--- config.mk ---
export PLATFORM = ihp-sg13g2
export DESIGN_NAME = and_array_bist
export DESIGN_NICKNAME = d
export VERILOG_FILES = /design/src/rtl/and_bist_pkg.sv /design/src/rtl/and_gate_array.sv /design/src/rtl/and_array_bist.sv
export SDC_FILE = /design/constraint.sdc
export NUM_CORES = 1
export LEC_CHECK = 0
export ABC_AREA = 0
export BUFFER_PORTS_ARGS = -buffer_cell sg13g2_buf_4
export CORE_ASPECT_RATIO = 0.8
export CORE_MARGIN = 20
export CORE_UTILIZATION = 35
export CTS_CLUSTER_DIAMETER = 120
export CTS_CLUSTER_SIZE = 5
export DETAILED_ROUTE_END_ITERATION = 12
export PLACE_DENSITY = 0.53
export SLEW_MARGIN = 0
export SYNTH_ARGS = -nofsm -noshare
export SYNTH_HDL_FRONTEND = slang
export SYNTH_SLANG_ARGS = --single-unit
--- constraint.sdc ---
create_clock -name in_clk -period 2 [get_ports in_clk]
set_clock_uncertainty 0.1 [all_clocks]
set_input_delay 0.1 -clock in_clk [delete_from_list [all_inputs] [get_ports in_clk]]
set_output_delay 0.1 -clock in_clk [all_outputs]
set_load 0.01 [all_outputs]
--- src/rtl/and_bist_pkg.sv ---
// Shared types and helpers for the self-testing AND gate array.
package and_bist_pkg;

   typedef enum logic [1:0] {
      IDLE  = 2'd0,
      APPLY = 2'd1,
      CHECK = 2'd2,
      DONE  = 2'd3
   } state_t;

   localparam int MAX_K = 8;

   // Golden AND of the low k bits of a test vector.
   function automatic logic and_expect(input logic [MAX_K-1:0] vec, input int k);
      logic r;
      r = 1'b1;
      for (int i = 0; i < MAX_K; i++) begin
         if (i < k) r = r & vec[i];
      end
      return r;
   endfunction

endpackage

--- src/rtl/and_gate_array.sv ---
// CH independent K-input AND gates with registered outputs and stuck-at-0 fault injection.
module and_gate_array #(
   parameter int CH = 3,
   parameter int K  = 3
) (
   input  logic            in_clk,
   input  logic            in_rst_n,
   input  logic [CH*K-1:0] in_data,
   input  logic [CH-1:0]   in_fault,
   output logic [CH-1:0]   out_y
);

   logic [CH-1:0] r_y;

   always_ff @(posedge in_clk or negedge in_rst_n) begin
      if (!in_rst_n) begin
         r_y <= '0;
      end else begin
         for (int c = 0; c < CH; c++) begin
            r_y[c] <= (&in_data[c*K +: K]) & ~in_fault[c];
         end
      end
   end

   assign out_y = r_y;

endmodule

--- src/rtl/and_array_bist.sv ---
// Registered AND array with a built-in sequencer that sweeps all 2^K patterns and reports per-channel failures.
module and_array_bist
   import and_bist_pkg::*;
#(
   parameter int CH    = 3,
   parameter int K     = 3,
   parameter int ERR_W = K + 1
) (
   input  logic             in_clk,
   input  logic             in_rst_n,
   input  logic             in_mode,
   input  logic             in_start,
   input  logic [CH*K-1:0]  in_data,
   input  logic [CH-1:0]    in_fault,
   output logic [CH-1:0]    out_y,
   output logic [K-1:0]     out_vec,
   output logic             out_busy,
   output logic             out_done,
   output logic             out_pass,
   output logic [ERR_W-1:0] out_err_cnt,
   output logic [CH-1:0]    out_fail_ch
);

   state_t           r_state;
   logic [K-1:0]     r_vec;
   logic             r_busy;
   logic             r_done;
   logic             r_pass;
   logic [ERR_W-1:0] r_err_cnt;
   logic [CH-1:0]    r_fail_ch;

   logic [CH*K-1:0]  w_arr_in;
   logic [CH-1:0]    w_y;
   logic [CH-1:0]    w_mis;
   logic [MAX_K-1:0] w_vec_ext;
   logic             w_exp;
   logic             w_last;

   // In test mode every channel sees the same sweep vector; in_data is ignored.
   assign w_arr_in  = in_mode ? {CH{r_vec}} : in_data;
   assign w_vec_ext = MAX_K'(r_vec);
   assign w_exp     = and_expect(w_vec_ext, K);
   assign w_mis     = w_y ^ {CH{w_exp}};
   assign w_last    = (r_vec == {K{1'b1}});

   and_gate_array #(
      .CH (CH),
      .K  (K)
   ) u_array (
      .in_clk   (in_clk),
      .in_rst_n (in_rst_n),
      .in_data  (w_arr_in),
      .in_fault (in_fault),
      .out_y    (w_y)
   );

   // Two cycles per pattern: APPLY registers the array, CHECK compares what it registered.
   always_ff @(posedge in_clk or negedge in_rst_n) begin
      if (!in_rst_n) begin
         r_state   <= IDLE;
         r_vec     <= '0;
         r_busy    <= 1'b0;
         r_done    <= 1'b0;
         r_pass    <= 1'b0;
         r_err_cnt <= '0;
         r_fail_ch <= '0;
      end else begin
         case (r_state)
            IDLE: begin
               if (in_mode && in_start) begin
                  r_state   <= APPLY;
                  r_vec     <= '0;
                  r_busy    <= 1'b1;
                  r_done    <= 1'b0;
                  r_pass    <= 1'b0;
                  r_err_cnt <= '0;
                  r_fail_ch <= '0;
               end
            end
            APPLY: begin
               if (!in_mode) begin
                  r_state <= IDLE;
                  r_vec   <= '0;
                  r_busy  <= 1'b0;
                  r_done  <= 1'b0;
                  r_pass  <= 1'b0;
               end else begin
                  r_state <= CHECK;
               end
            end
            CHECK: begin
               if (!in_mode) begin
                  r_state <= IDLE;
                  r_vec   <= '0;
                  r_busy  <= 1'b0;
                  r_done  <= 1'b0;
                  r_pass  <= 1'b0;
               end else begin
                  if (|w_mis) begin
                     r_err_cnt <= r_err_cnt + ERR_W'(1);
                     r_fail_ch <= r_fail_ch | w_mis;
                  end
                  if (w_last) begin
                     r_state <= DONE;
                     r_vec   <= '0;
                     r_busy  <= 1'b0;
                     r_done  <= 1'b1;
                     // Fold in the final pattern's verdict, which lands on this same edge.
                     r_pass  <= (r_err_cnt == '0) && !(|w_mis);
                  end else begin
                     r_state <= APPLY;
                     r_vec   <= r_vec + K'(1);
                  end
               end
            end
            DONE: begin
               if (!in_mode) begin
                  r_state <= IDLE;
                  r_done  <= 1'b0;
                  r_pass  <= 1'b0;
               end else if (in_start) begin
                  r_state   <= APPLY;
                  r_vec     <= '0;
                  r_busy    <= 1'b1;
                  r_done    <= 1'b0;
                  r_pass    <= 1'b0;
                  r_err_cnt <= '0;
                  r_fail_ch <= '0;
               end
            end
            default: begin
               r_state <= IDLE;
            end
         endcase
      end
   end

   assign out_y       = w_y;
   assign out_vec     = r_vec;
   assign out_busy    = r_busy;
   assign out_done    = r_done;
   assign out_pass    = r_pass;
   assign out_err_cnt = r_err_cnt;
   assign out_fail_ch = r_fail_ch;

endmodule

==> run_results.csv, run 1 <==
group,metric,value,unit
global_route,overflow,0,
timing,maxSlewHeadroom,0.853,
logic_synthesis,synth_top_cell_area_share,0.467,
pwr,switching_share,0.177,
global_route,track_usage,0.0499,
die,rows,16,
timing,drv_fanout,0,
die,boundaryPins,32,
timing,rsz0062_at_grt,"false",
worst_setup_path,critPathRequiredTime,1.97,ns
pwr,vdd_drop_max,3.68,mV
routing,num_vias,980,
clocking,root_buffer,"buf_4",
logic_synthesis,synth_nets,136,
die,coreArea,4940,um2
routing,wl_metal4,55,um
pwr,p_int,0.647,mW
finish,drive_gt1_frac,0.234,
clocking,clkSlewWorstSetupHoldPaths,0.04,ns
clocking,numClockSinks,18,
routing,wl,4190,um
worst_setup_path,timing.rr.end,"u_array.out_y[2]",
clocking,cts_tree,"done",
timing,max_freq,655,MHz
status,status,"completed",
global_route,grt_antenna_before_repair,0,
routing,ant_nets,0,
placement,dp.final_hpwl,3230,um
clocking,htreeDepth,2,
worst_setup_path,path_max_fanout,8,
clocking,postCtsSetupBuffers,0,
finish,antenna_cells,0,
pwr,leakagePower,166,nW
routing,drtPass1Iterations,4,
logic_synthesis,synth_seq_cells,18,
global_route,grt_pass1_wl,6780,um
routing,wl_per_cell,25.1,um
timing,tns,0,ns
logic_synthesis,synth_top_cell_by_area,"dfrbpq_1",
finish,register_area,882,um2
pwr,p_clk_frac,0.233,
logic_synthesis,syn_area,1890,um2
placement,io_buffers,31,
finish,multiInputGateArea,905,um2
worst_setup_path,crit_path_end_kind,"register",
timing,tightest_slew,0.369,ns
worst_setup_path,rrSetupSlack,0.47,ns
finish,fill_cells,294,
timing,layout_min_cycle_time,1.53,ns
clocking,numCtsBuffers,5,
logic_synthesis,synth_commonest_cells,"dfrbpq_1 (18), a21oi_1 (13), nand2_1 (11), o21ai_1 (11), nand3_1 (8)",
worst_setup_path,worstPathArrival,1.50,ns
worst_setup_path,startpoint,"out_vec[0]",
logic_synthesis,ys_types,29,
worst_setup_path,rr_worst_depth,4,
global_route,grt_pass1_vias,1058,
job,maxCapViolCount,0,
timing,fin_crit_sh,0.764,
logic_synthesis,synth_most_common_cell,"dfrbpq_1",
logic_synthesis,synth_area_per_cell,15.7,um2
routing,via_per_inst,5.87,
die,die_h,106,um
timing,hold_violations,0,
die,start_util,0.383,
logic_synthesis,ys.flop_type,"dfrbpq_1",
placement,routabilityCongestion,0.551,
die,taps,0,
timing,finalSetupViolations,0,
logic_synthesis,synth.area.top_cells,"dfrbpq_1 (47%), a21oi_1 (6.2%), o21ai_1 (5.3%)",
global_route,grt_max_degree,9,
pwr,p_per_area,311,nW/um2
logic_synthesis,netlist_instances,120,
clocking,cts.repair.resized,0,
pwr,power.total,0.786,mW
timing,slew_viol_final,0,
worst_setup_path,worstSetupPathType,"register to register",
routing,drc,0,
finish,nNetsFinal,183,
pwr,p_switching,0.139,mW
pwr,pwr-share-comb,0.116,
die,dieWidth,122,um
worst_setup_path,crit_path_end,"u_array.out_y[2]",
logic_synthesis,yosysWarnings,1,
finish,syn_to_final_growth,34.0,%
routing,first_iter_violations,67,
clocking,ctsLongestPathBuffers,2,
worst_setup_path,cp-start-kind,"register",
finish,utilization,0.513,
routing,wl_metal2,2040,um
clocking,insertion_delay,0.19,ns
pwr,seqPwrFrac,0.651,
die,dieArea,12900,um2
routing,dr_wl_metal3,2090,um
worst_hold_path,hp-class,"input port to register",
logic_synthesis,ys_seq_area_frac,0.467,
worst_setup_path,r2r_start,"out_vec[0]",
## metrics by stage
stage               setup slack (ns)  hold slack, ns  std cells  area (um2)
floorplan                      0.878          0.0527        120        1890
global placement               0.649           0.127        153        2330
detailed placement             0.588           0.125        153        2330
CTS                            0.443          0.0566        167        2530
global route                   0.357          0.0653        167        2530
finish                         0.473          0.0636        167        2530
## what timing repair did
| item | in CTS | in global routing |
|---|---|---|
| setup endpoints to repair | 0 | 0 |
| hold buffers | 7 | 0 |
| endpoints found under the hold margin | 6 | 0 |
## final cells by class
| type | count | share of cell area |
|---|---|---|
| flip-flops and latches | 18 | 0.348 |
| clock inverters | 2 | 0.00430 |
| repair buffers | 46 | 0.246 |
| clock buffers | 5 | 0.0287 |
| inverters | 7 | 0.0151 |
| multi-input cells | 89 | 0.358 |
## power groups by stage
| stage | Sequential, mW | Clock [mW] | Combinational [mW] |
|---|---|---|---|
| 2_1_floorplan | 0.518 | 0 | 0.0395 |
| 3_3_place_gp | 0.517 | 0 | 0.0858 |
| 3_5_place_dp | 0.518 | 0 | 0.0859 |
| 4_1_cts | 0.512 | 0.188 | 0.0923 |
| 5_1_grt | 0.513 | 0.205 | 0.102 |
| 6_report | 0.512 | 0.183 | 0.0910 |
## layer usage
layer / vias to the layer above / GRT usage / part of all wire
Metal5: - / 0 / 0
Metal4: 0 / 0 / 0.013
Metal3: 11 / 0.0878 / 0.50
Metal2: 442 / 0.114 / 0.49
Metal1: 527 / - / -
## state kept, by name, summed over array words and instances, names as in the netlist
name / count
out_err_cnt: 4
r_state: 2
out_busy: 1
out_done: 1
u_array.out_y: 3
out_pass: 1
out_vec: 3
out_fail_ch: 3
## placed cells by master, fill, tap and decap left out
cell,netlist,layout
buf_4,2,36
dfrbpq_1,18,18
a21oi_1,13,13
nand2_1,11,11
o21ai_1,11,11
inv_1,7,9
nand3_1,8,8
buf_1,1,8
nor2_1,7,7
dlygate4sd3_1,0,7
nor2b_1,6,6
nand4_1,4,4
mux2_1,4,4
xnor2_1,3,3
nand2b_1,3,3
a22oi_1,3,3
nand3b_1,2,2
and2_1,2,2
or3_1,2,2
or2_2,1,1
xor2_1,1,1
mux2_2,1,1
and3_1,1,1
nor4_1,1,1
or4_1,1,1
nor4_2,1,1
a221oi_1,1,1
a21o_1,1,1
nor3_1,1,1
## worst min-delay path by stage
stage                     start          endpoint  slack (ns)  depth (start not counted)
floorplan           in_fault[0]  u_array.out_y[0]        0.05                          1
global placement    in_fault[2]  u_array.out_y[2]        0.13                          2
detailed placement  in_fault[1]  u_array.out_y[1]        0.12                          2
CTS                    in_start          out_busy        0.06                          3
global route           in_start          out_busy        0.07                          3
finish                 in_start          out_busy        0.06                          3
## worst max-delay path: stages (launching register included)
cell and delay (ns):
dfrbpq_1 0.26, nand3_1 0.36, or2_2 0.25, a21oi_1 0.07, dlygate4sd3_1 0.37
## logic make-up (layout without fill, tap and decap cells)
logic type,count (synthesis),count (layout),synth area share
and+or+nand+nor,51,51,0.253
AOI/OAI and AO/OA,29,29,0.147
DFF,18,18,0.467
buffers and inverters,13,60,0.0538
muxes,5,5,0.0490
xor gates and xnor gates,4,4,0.0307
(Power assumes the default switching activity.)
==> run 2: changes to the inputs <==
clock period = 1.5 ns   (was 2 ns; I/O delays follow)
==> run 2 against run 1 <==
- wire length decreased by 0.41%
- via count increased by 0.71%
- final area about the same
- final cell count unchanged
- non-clock buffer count unchanged
- sequential cell count unchanged
- core utilization about the same
- die area unchanged
- worst hold slack got worse by 0.021 ns
==> run_results.csv, run 2 (synthesis results as in run 1) <==
group,metric,value,unit
routing,dr_wl_metal3,2010,um
timing,tightest_slew,0.235,ns
global_route,track_usage,0.0482,
timing,tns,0,ns
clocking,htreeDepth,2,
die,die_h,106,um
status,status,"completed",
clocking,cts_tree,"done",
pwr,p_per_area,412,nW/um2
routing,num_vias,987,
timing,fin_crit_sh,0.917,
timing,slew_viol_final,0,
die,taps,0,
routing,wl_per_cell,25.0,um
pwr,vdd_drop_max,2.49,mV
die,dieArea,12900,um2
clocking,insertion_delay,0.19,ns
worst_setup_path,path_max_fanout,8,
pwr,leakagePower,168,nW
global_route,grt_pass1_wl,6690,um
timing,hold_violations,0,
die,rows,16,
clocking,numCtsBuffers,5,
clocking,numClockSinks,18,
global_route,grt_antenna_before_repair,0,
worst_setup_path,crit_path_end_kind,"register",
routing,first_iter_violations,118,
die,coreArea,4940,um2
routing,via_per_inst,5.91,
timing,layout_min_cycle_time,1.38,ns
timing,worst_slack,0.125,ns
clocking,root_buffer,"buf_4",
worst_setup_path,cp-start-kind,"register",
routing,top_layer,"Metal4",
timing,maxSlewHeadroom,0.906,
timing,rsz0062_at_grt,"false",
clocking,postCtsSetupBuffers,0,
finish,nNetsFinal,183,
timing,max_freq,727,MHz
worst_hold_path,hp-class,"input port to register",
routing,wl_metal4,34,um
die,start_util,0.383,
global_route,grt_pass1_vias,1069,
finish,largest_reg_flops,4,
worst_setup_path,critPathRequiredTime,1.47,ns
die,boundaryPins,32,
finish,syn_to_final_growth,34.1,%
routing,drtPass1Iterations,3,
clocking,clkSlewWorstSetupHoldPaths,0.04,ns
worst_setup_path,worstSetupPathType,"register to register",
finish,mostFrequentLayoutCell,"buf_4",
pwr,power.total,1.04,mW
timing,hold-worst-slack,0.0430,ns
worst_setup_path,worstPathArrival,1.34,ns
placement,routabilityCongestion,0.551,
placement,io_buffers,31,
timing,finalSetupViolations,0,
finish,layout_common_cells,"buf_4 (36), dfrbpq_1 (18), a21oi_1 (13), nand2_1 (11), o21ai_1 (11)",
routing,ant_nets,0,
routing,wl_metal2,2120,um
finish,drive_gt1_frac,0.240,
global_route,overflow,0,
global_route,grt_max_degree,9,
finish,antenna_cells,0,
job,maxCapViolCount,0,
routing,drc,0,
timing,drv_fanout,0,
clocking,ctsLongestPathBuffers,2,
routing,wl,4170,um
placement,dp.final_hpwl,3220,um
die,dieWidth,122,um
placement,dp_slack,0.374,ns
run 2: cell type report:
class,count,area [um2]
clock buffers,5,72.6
clock inverters,2,10.9
fillers,281,2400
inverters,7,38.1
multi-input cells,89,905
flip-flops and latches,18,882
repair buffers,46,624
run 2: worst paths after layout:
kind	startpoint	to	slack, ns	depth (start not counted)
max	out_vec[0]	u_array.out_y[0]	0.12	5
min	in_start	out_busy	0.04	3
max reg2reg	out_vec[0]	u_array.out_y[0]	0.12	5
min reg2reg	out_fail_ch[1]	out_fail_ch[1]	0.19	2
max in group asynchronous	in_rst_n	out_fail_ch[0]	0.66	3
min in group asynchronous	in_rst_n	u_array.out_y[2]	0.36	2
run 2: report_power, final:
group / internal, mW / switching [mW] / total (mW)
sequential: 0.671 / 0.0134 / 0.684
clock: 0.126 / 0.111 / 0.238
combinational: 0.0653 / 0.0554 / 0.121
total: 0.862 / 0.180 / 1.04
run 2: worst max-delay path, stage by stage (launching register included):
cell           delay (ns)
dfrbpq_1             0.26
nand3_1              0.14
buf_2                0.16
or2_2                0.16
a21oi_1              0.07
dlygate4sd3_1        0.37
run 2: timing repair:
| item | 4_1_cts | 5_1_grt |
|---|---|---|
| hold buffers | 7 | 0 |
| endpoints found under the hold margin | 7 | 0 |
| endpoints found under the setup margin | 0 | 3 |
| resized for setup | 0 | 1 |
run 2: per-stage QoR:
step	std cells	area, um2	utilization
3_3_place_gp	153	2330	0.473
4_1_cts	167	2530	0.513
3_5_place_dp	153	2330	0.473
5_1_grt	167	2530	0.513
6_report	167	2530	0.513
2_1_floorplan	120	1890	-
run 2: metal layers:
metal / GRT usage / vias to the layer above
Metal3: 0.0832 / 13
Metal2: 0.112 / 448
Metal1: - / 526
Metal4: 0 / 0
Metal5: 0 / -
==> run 3: changes to the inputs <==
PLACE_DENSITY = 0.52   (was 0.53)
SETUP_SLACK_MARGIN = 0.5   (was default)
SYNTH_HIERARCHICAL = 1   (was default)
==> run 3 against run 2 <==
- sequential power shrank 0.7%
- total power grew 3.4%
- worst hold slack lost 0.020 ns
- combinational power grew 17%
- first-iteration DRC count shrank 59%
- fmax grew 28%
- final area grew 10%
- die area grew 4.8%
- area after synthesis grew 7.4%
- non-clock buffer count grew 8
- synthesized cell count grew 15%
- clock-buffer cell count grew 1
- critical path type unchanged
==> run_results.csv, run 3 <==
group,metric,value,unit
status,status,"completed",
worst_setup_path,worstSetupPathType,"register to register",
worst_hold_path,hold_path.startpoint,"in_data[6]",
logic_synthesis,synth_most_common_cell,"o21ai_1",
clocking,clkSlewWorstSetupHoldPaths,0.04,ns
placement,place_area,2470,um2
die,boundaryPins,32,
global_route,track_usage,0.0470,
pwr,vdd_drop_max,4.04,mV
logic_synthesis,ys_types,31,
logic_synthesis,syn_area,2030,um2
worst_setup_path,timing.rr.end,"out_err_cnt[3]",
clocking,insertion_delay,0.19,ns
pwr,leakagePower,181,nW
logic_synthesis,synth.area.top_cells,"dfrbpq_1 (43%), o21ai_1 (10%), inv_1 (5.4%)",
timing,max_freq,928,MHz
worst_setup_path,rrSetupSlack,0.42,ns
logic_synthesis,synth_area_per_cell,14.7,um2
placement,dp.final_hpwl,3480,um
die,die_h,108,um
clocking,htreeDepth,2,
logic_synthesis,ys.flop_type,"dfrbpq_1",
logic_synthesis,netlist_instances,138,
routing,via_per_inst,5.70,
worst_hold_path,holdPathStages,4,
worst_hold_path,hp-class,"input port to register",
logic_synthesis,synth_seq_cells,18,
finish,largest_reg_flops,4,
finish,fill_cells,327,
routing,num_vias,1111,
logic_synthesis,synth_top_cell_by_area,"dfrbpq_1",
clocking,ctsLongestPathBuffers,2,
routing,wl_metal4,48,um
job,maxCapViolCount,0,
placement,io_buffers,31,
clocking,cts_tree,"done",
routing,ant_nets,0,
logic_synthesis,yosysWarnings,4,
finish,antenna_cells,0,
global_route,grt_pass1_wl,7130,um
pwr,p_per_area,386,nW/um2
finish,nNetsFinal,210,
timing,finalSetupViolations,0,
worst_setup_path,crit_path_end_kind,"register",
logic_synthesis,synth_top_cell_area_share,0.435,
die,taps,0,
global_route,overflow,0,
die,start_util,0.374,
routing,wl_metal2,2440,um
worst_setup_path,worstPathArrival,1.05,ns
clocking,numClockSinks,18,
routing,dr_wl_metal3,2030,um
clocking,root_buffer,"buf_4",
placement,routabilityCongestion,0.489,
logic_synthesis,ys_seq_area_frac,0.435,
timing,tns,0,ns
timing,fin_crit_sh,0.719,
finish,post-route-cell-area,2790,um2
timing,drv_fanout,0,
global_route,grt_max_degree,9,
finish,layout_common_cells,"buf_4 (38), o21ai_1 (23), inv_1 (22), buf_1 (13), dfrbpq_1 (13)",
clocking,numCtsBuffers,5,
logic_synthesis,synth_commonest_cells,"o21ai_1 (23), inv_1 (20), dfrbpq_1 (18), a21oi_1 (10), nor2_1 (10)",
timing,maxSlewHeadroom,0.914,
timing,hold_violations,0,
die,coreArea,5430,um2
worst_setup_path,cp-start-kind,"register",
finish,drive_gt1_frac,0.303,
worst_setup_path,critPathRequiredTime,1.47,ns
routing,drtPass1Iterations,4,
global_route,grt_antenna_before_repair,0,
routing,wl,4540,um
worst_hold_path,hold_end,"u_array/out_y[2]",
die,dieArea,13500,um2
global_route,grt_pass1_vias,1156,
timing,tightest_slew,0.217,ns
routing,drc,0,
die,rows,17,
routing,wl_per_cell,23.3,um
finish,mostFrequentLayoutCell,"buf_4",
timing,layout_min_cycle_time,1.08,ns
finish,syn_to_final_growth,37.7,%
timing,rsz0062_at_grt,"true",
routing,first_iter_violations,48,
worst_setup_path,path_max_fanout,3,
die,dieWidth,125,um
worst_setup_path,r2r_start,"out_vec[1]",
logic_synthesis,synth_nets,154,
worst_setup_path,rr_worst_depth,5,
timing,slew_viol_final,0,
## run 3: cell count changes after synthesis, sizes merged, moves of 2 or more
cell / change
inv: +16
o21ai: +12
nand2: -6
nor2: +4
nor2b: -4
a21oi: -3
and4: +3
nand3: -3
nor3: +3
and2: +2
and3: +2
## run 3: what timing repair did
item                       CTS  global route
hold endpoints to repair     8             0
setup buffers                7             2
gates resized for setup      8             3
hold buffers                 6             0
setup endpoints to repair   12            11
pin swaps                    4             5
## run 3: cell type report
cell class | count | area [um2] | share of cell area
clock buffers | 6 | 79.8 | 0.0286
inverters | 23 | 131 | 0.0468
flip-flops and latches | 18 | 891 | 0.319
multi-input cells | 92 | 962 | 0.344
clock inverters | 2 | 10.9 | 0.00390
repair buffers | 54 | 720 | 0.258
## run 3: cell families after synthesis
| logic type | count (synthesis) | share of synthesized area |
|---|---|---|
| AND/OR/NAND/NOR | 46 | 0.225 |
| buffers and inverters | 28 | 0.0975 |
| multiplexers | 4 | 0.0385 |
| AO/OA/AOI/OAI | 39 | 0.183 |
| flip-flops | 18 | 0.435 |
| XOR/XNOR | 3 | 0.0215 |
## run 3: critical path: stages, from the launching register on
cell      delay (ns)
dfrbpq_2        0.19
nand3_1         0.14
mux2_2          0.20
buf_8           0.09
a221oi_1        0.15
o21ai_1         0.09
## run 3: metal layers
layer / global-route usage / up-vias / part of all wire
Metal3: 0.0758 / 14 / 0.45
Metal5: 0 / - / 0.0024
Metal1: - / 596 / -
Metal4: 0 / 2 / 0.011
Metal2: 0.117 / 499 / 0.54
## run 3: stage by stage
| step | utilization | instances | power [mW] | hold WS (ns) | setup WS (ns) |
|---|---|---|---|---|---|
| 5_1_grt | 0.515 | 195 | 1.13 | 0.0198 | 0.367 |
| 2_1_floorplan | - | 138 | 0.749 | 0.0720 | 0.439 |
| 4_1_cts | 0.507 | 193 | 1.09 | 0.0158 | 0.442 |
| 6_report | 0.515 | 195 | 1.08 | 0.0232 | 0.422 |
| 3_5_place_dp | 0.456 | 172 | 0.807 | 0.169 | 0.375 |
| 3_3_place_gp | 0.456 | 172 | 0.807 | 0.168 | 0.419 |
## run 3: report_power, final
| part | switching (mW) | internal [mW] | total (mW) |
|---|---|---|---|
| combinational | 0.0652 | 0.0767 | 0.142 |
| sequential | 0.00930 | 0.670 | 0.679 |
| clock | 0.123 | 0.134 | 0.257 |
| total | 0.197 | 0.881 | 1.08 |
## run 3: worst max-delay path by stage
stage | slack (ns) | depth (start not counted) | end | start
floorplan | 0.44 | 5 | out_err_cnt[2] | out_vec[0]
global placement | 0.42 | 5 | out_err_cnt[3] | out_vec[2]
detailed placement | 0.38 | 5 | out_err_cnt[3] | out_vec[2]
CTS | 0.44 | 4 | out_err_cnt[2] | out_vec[2]
global route | 0.37 | 5 | out_err_cnt[1] | out_vec[1]
finish | 0.42 | 5 | out_err_cnt[3] | out_vec[1]
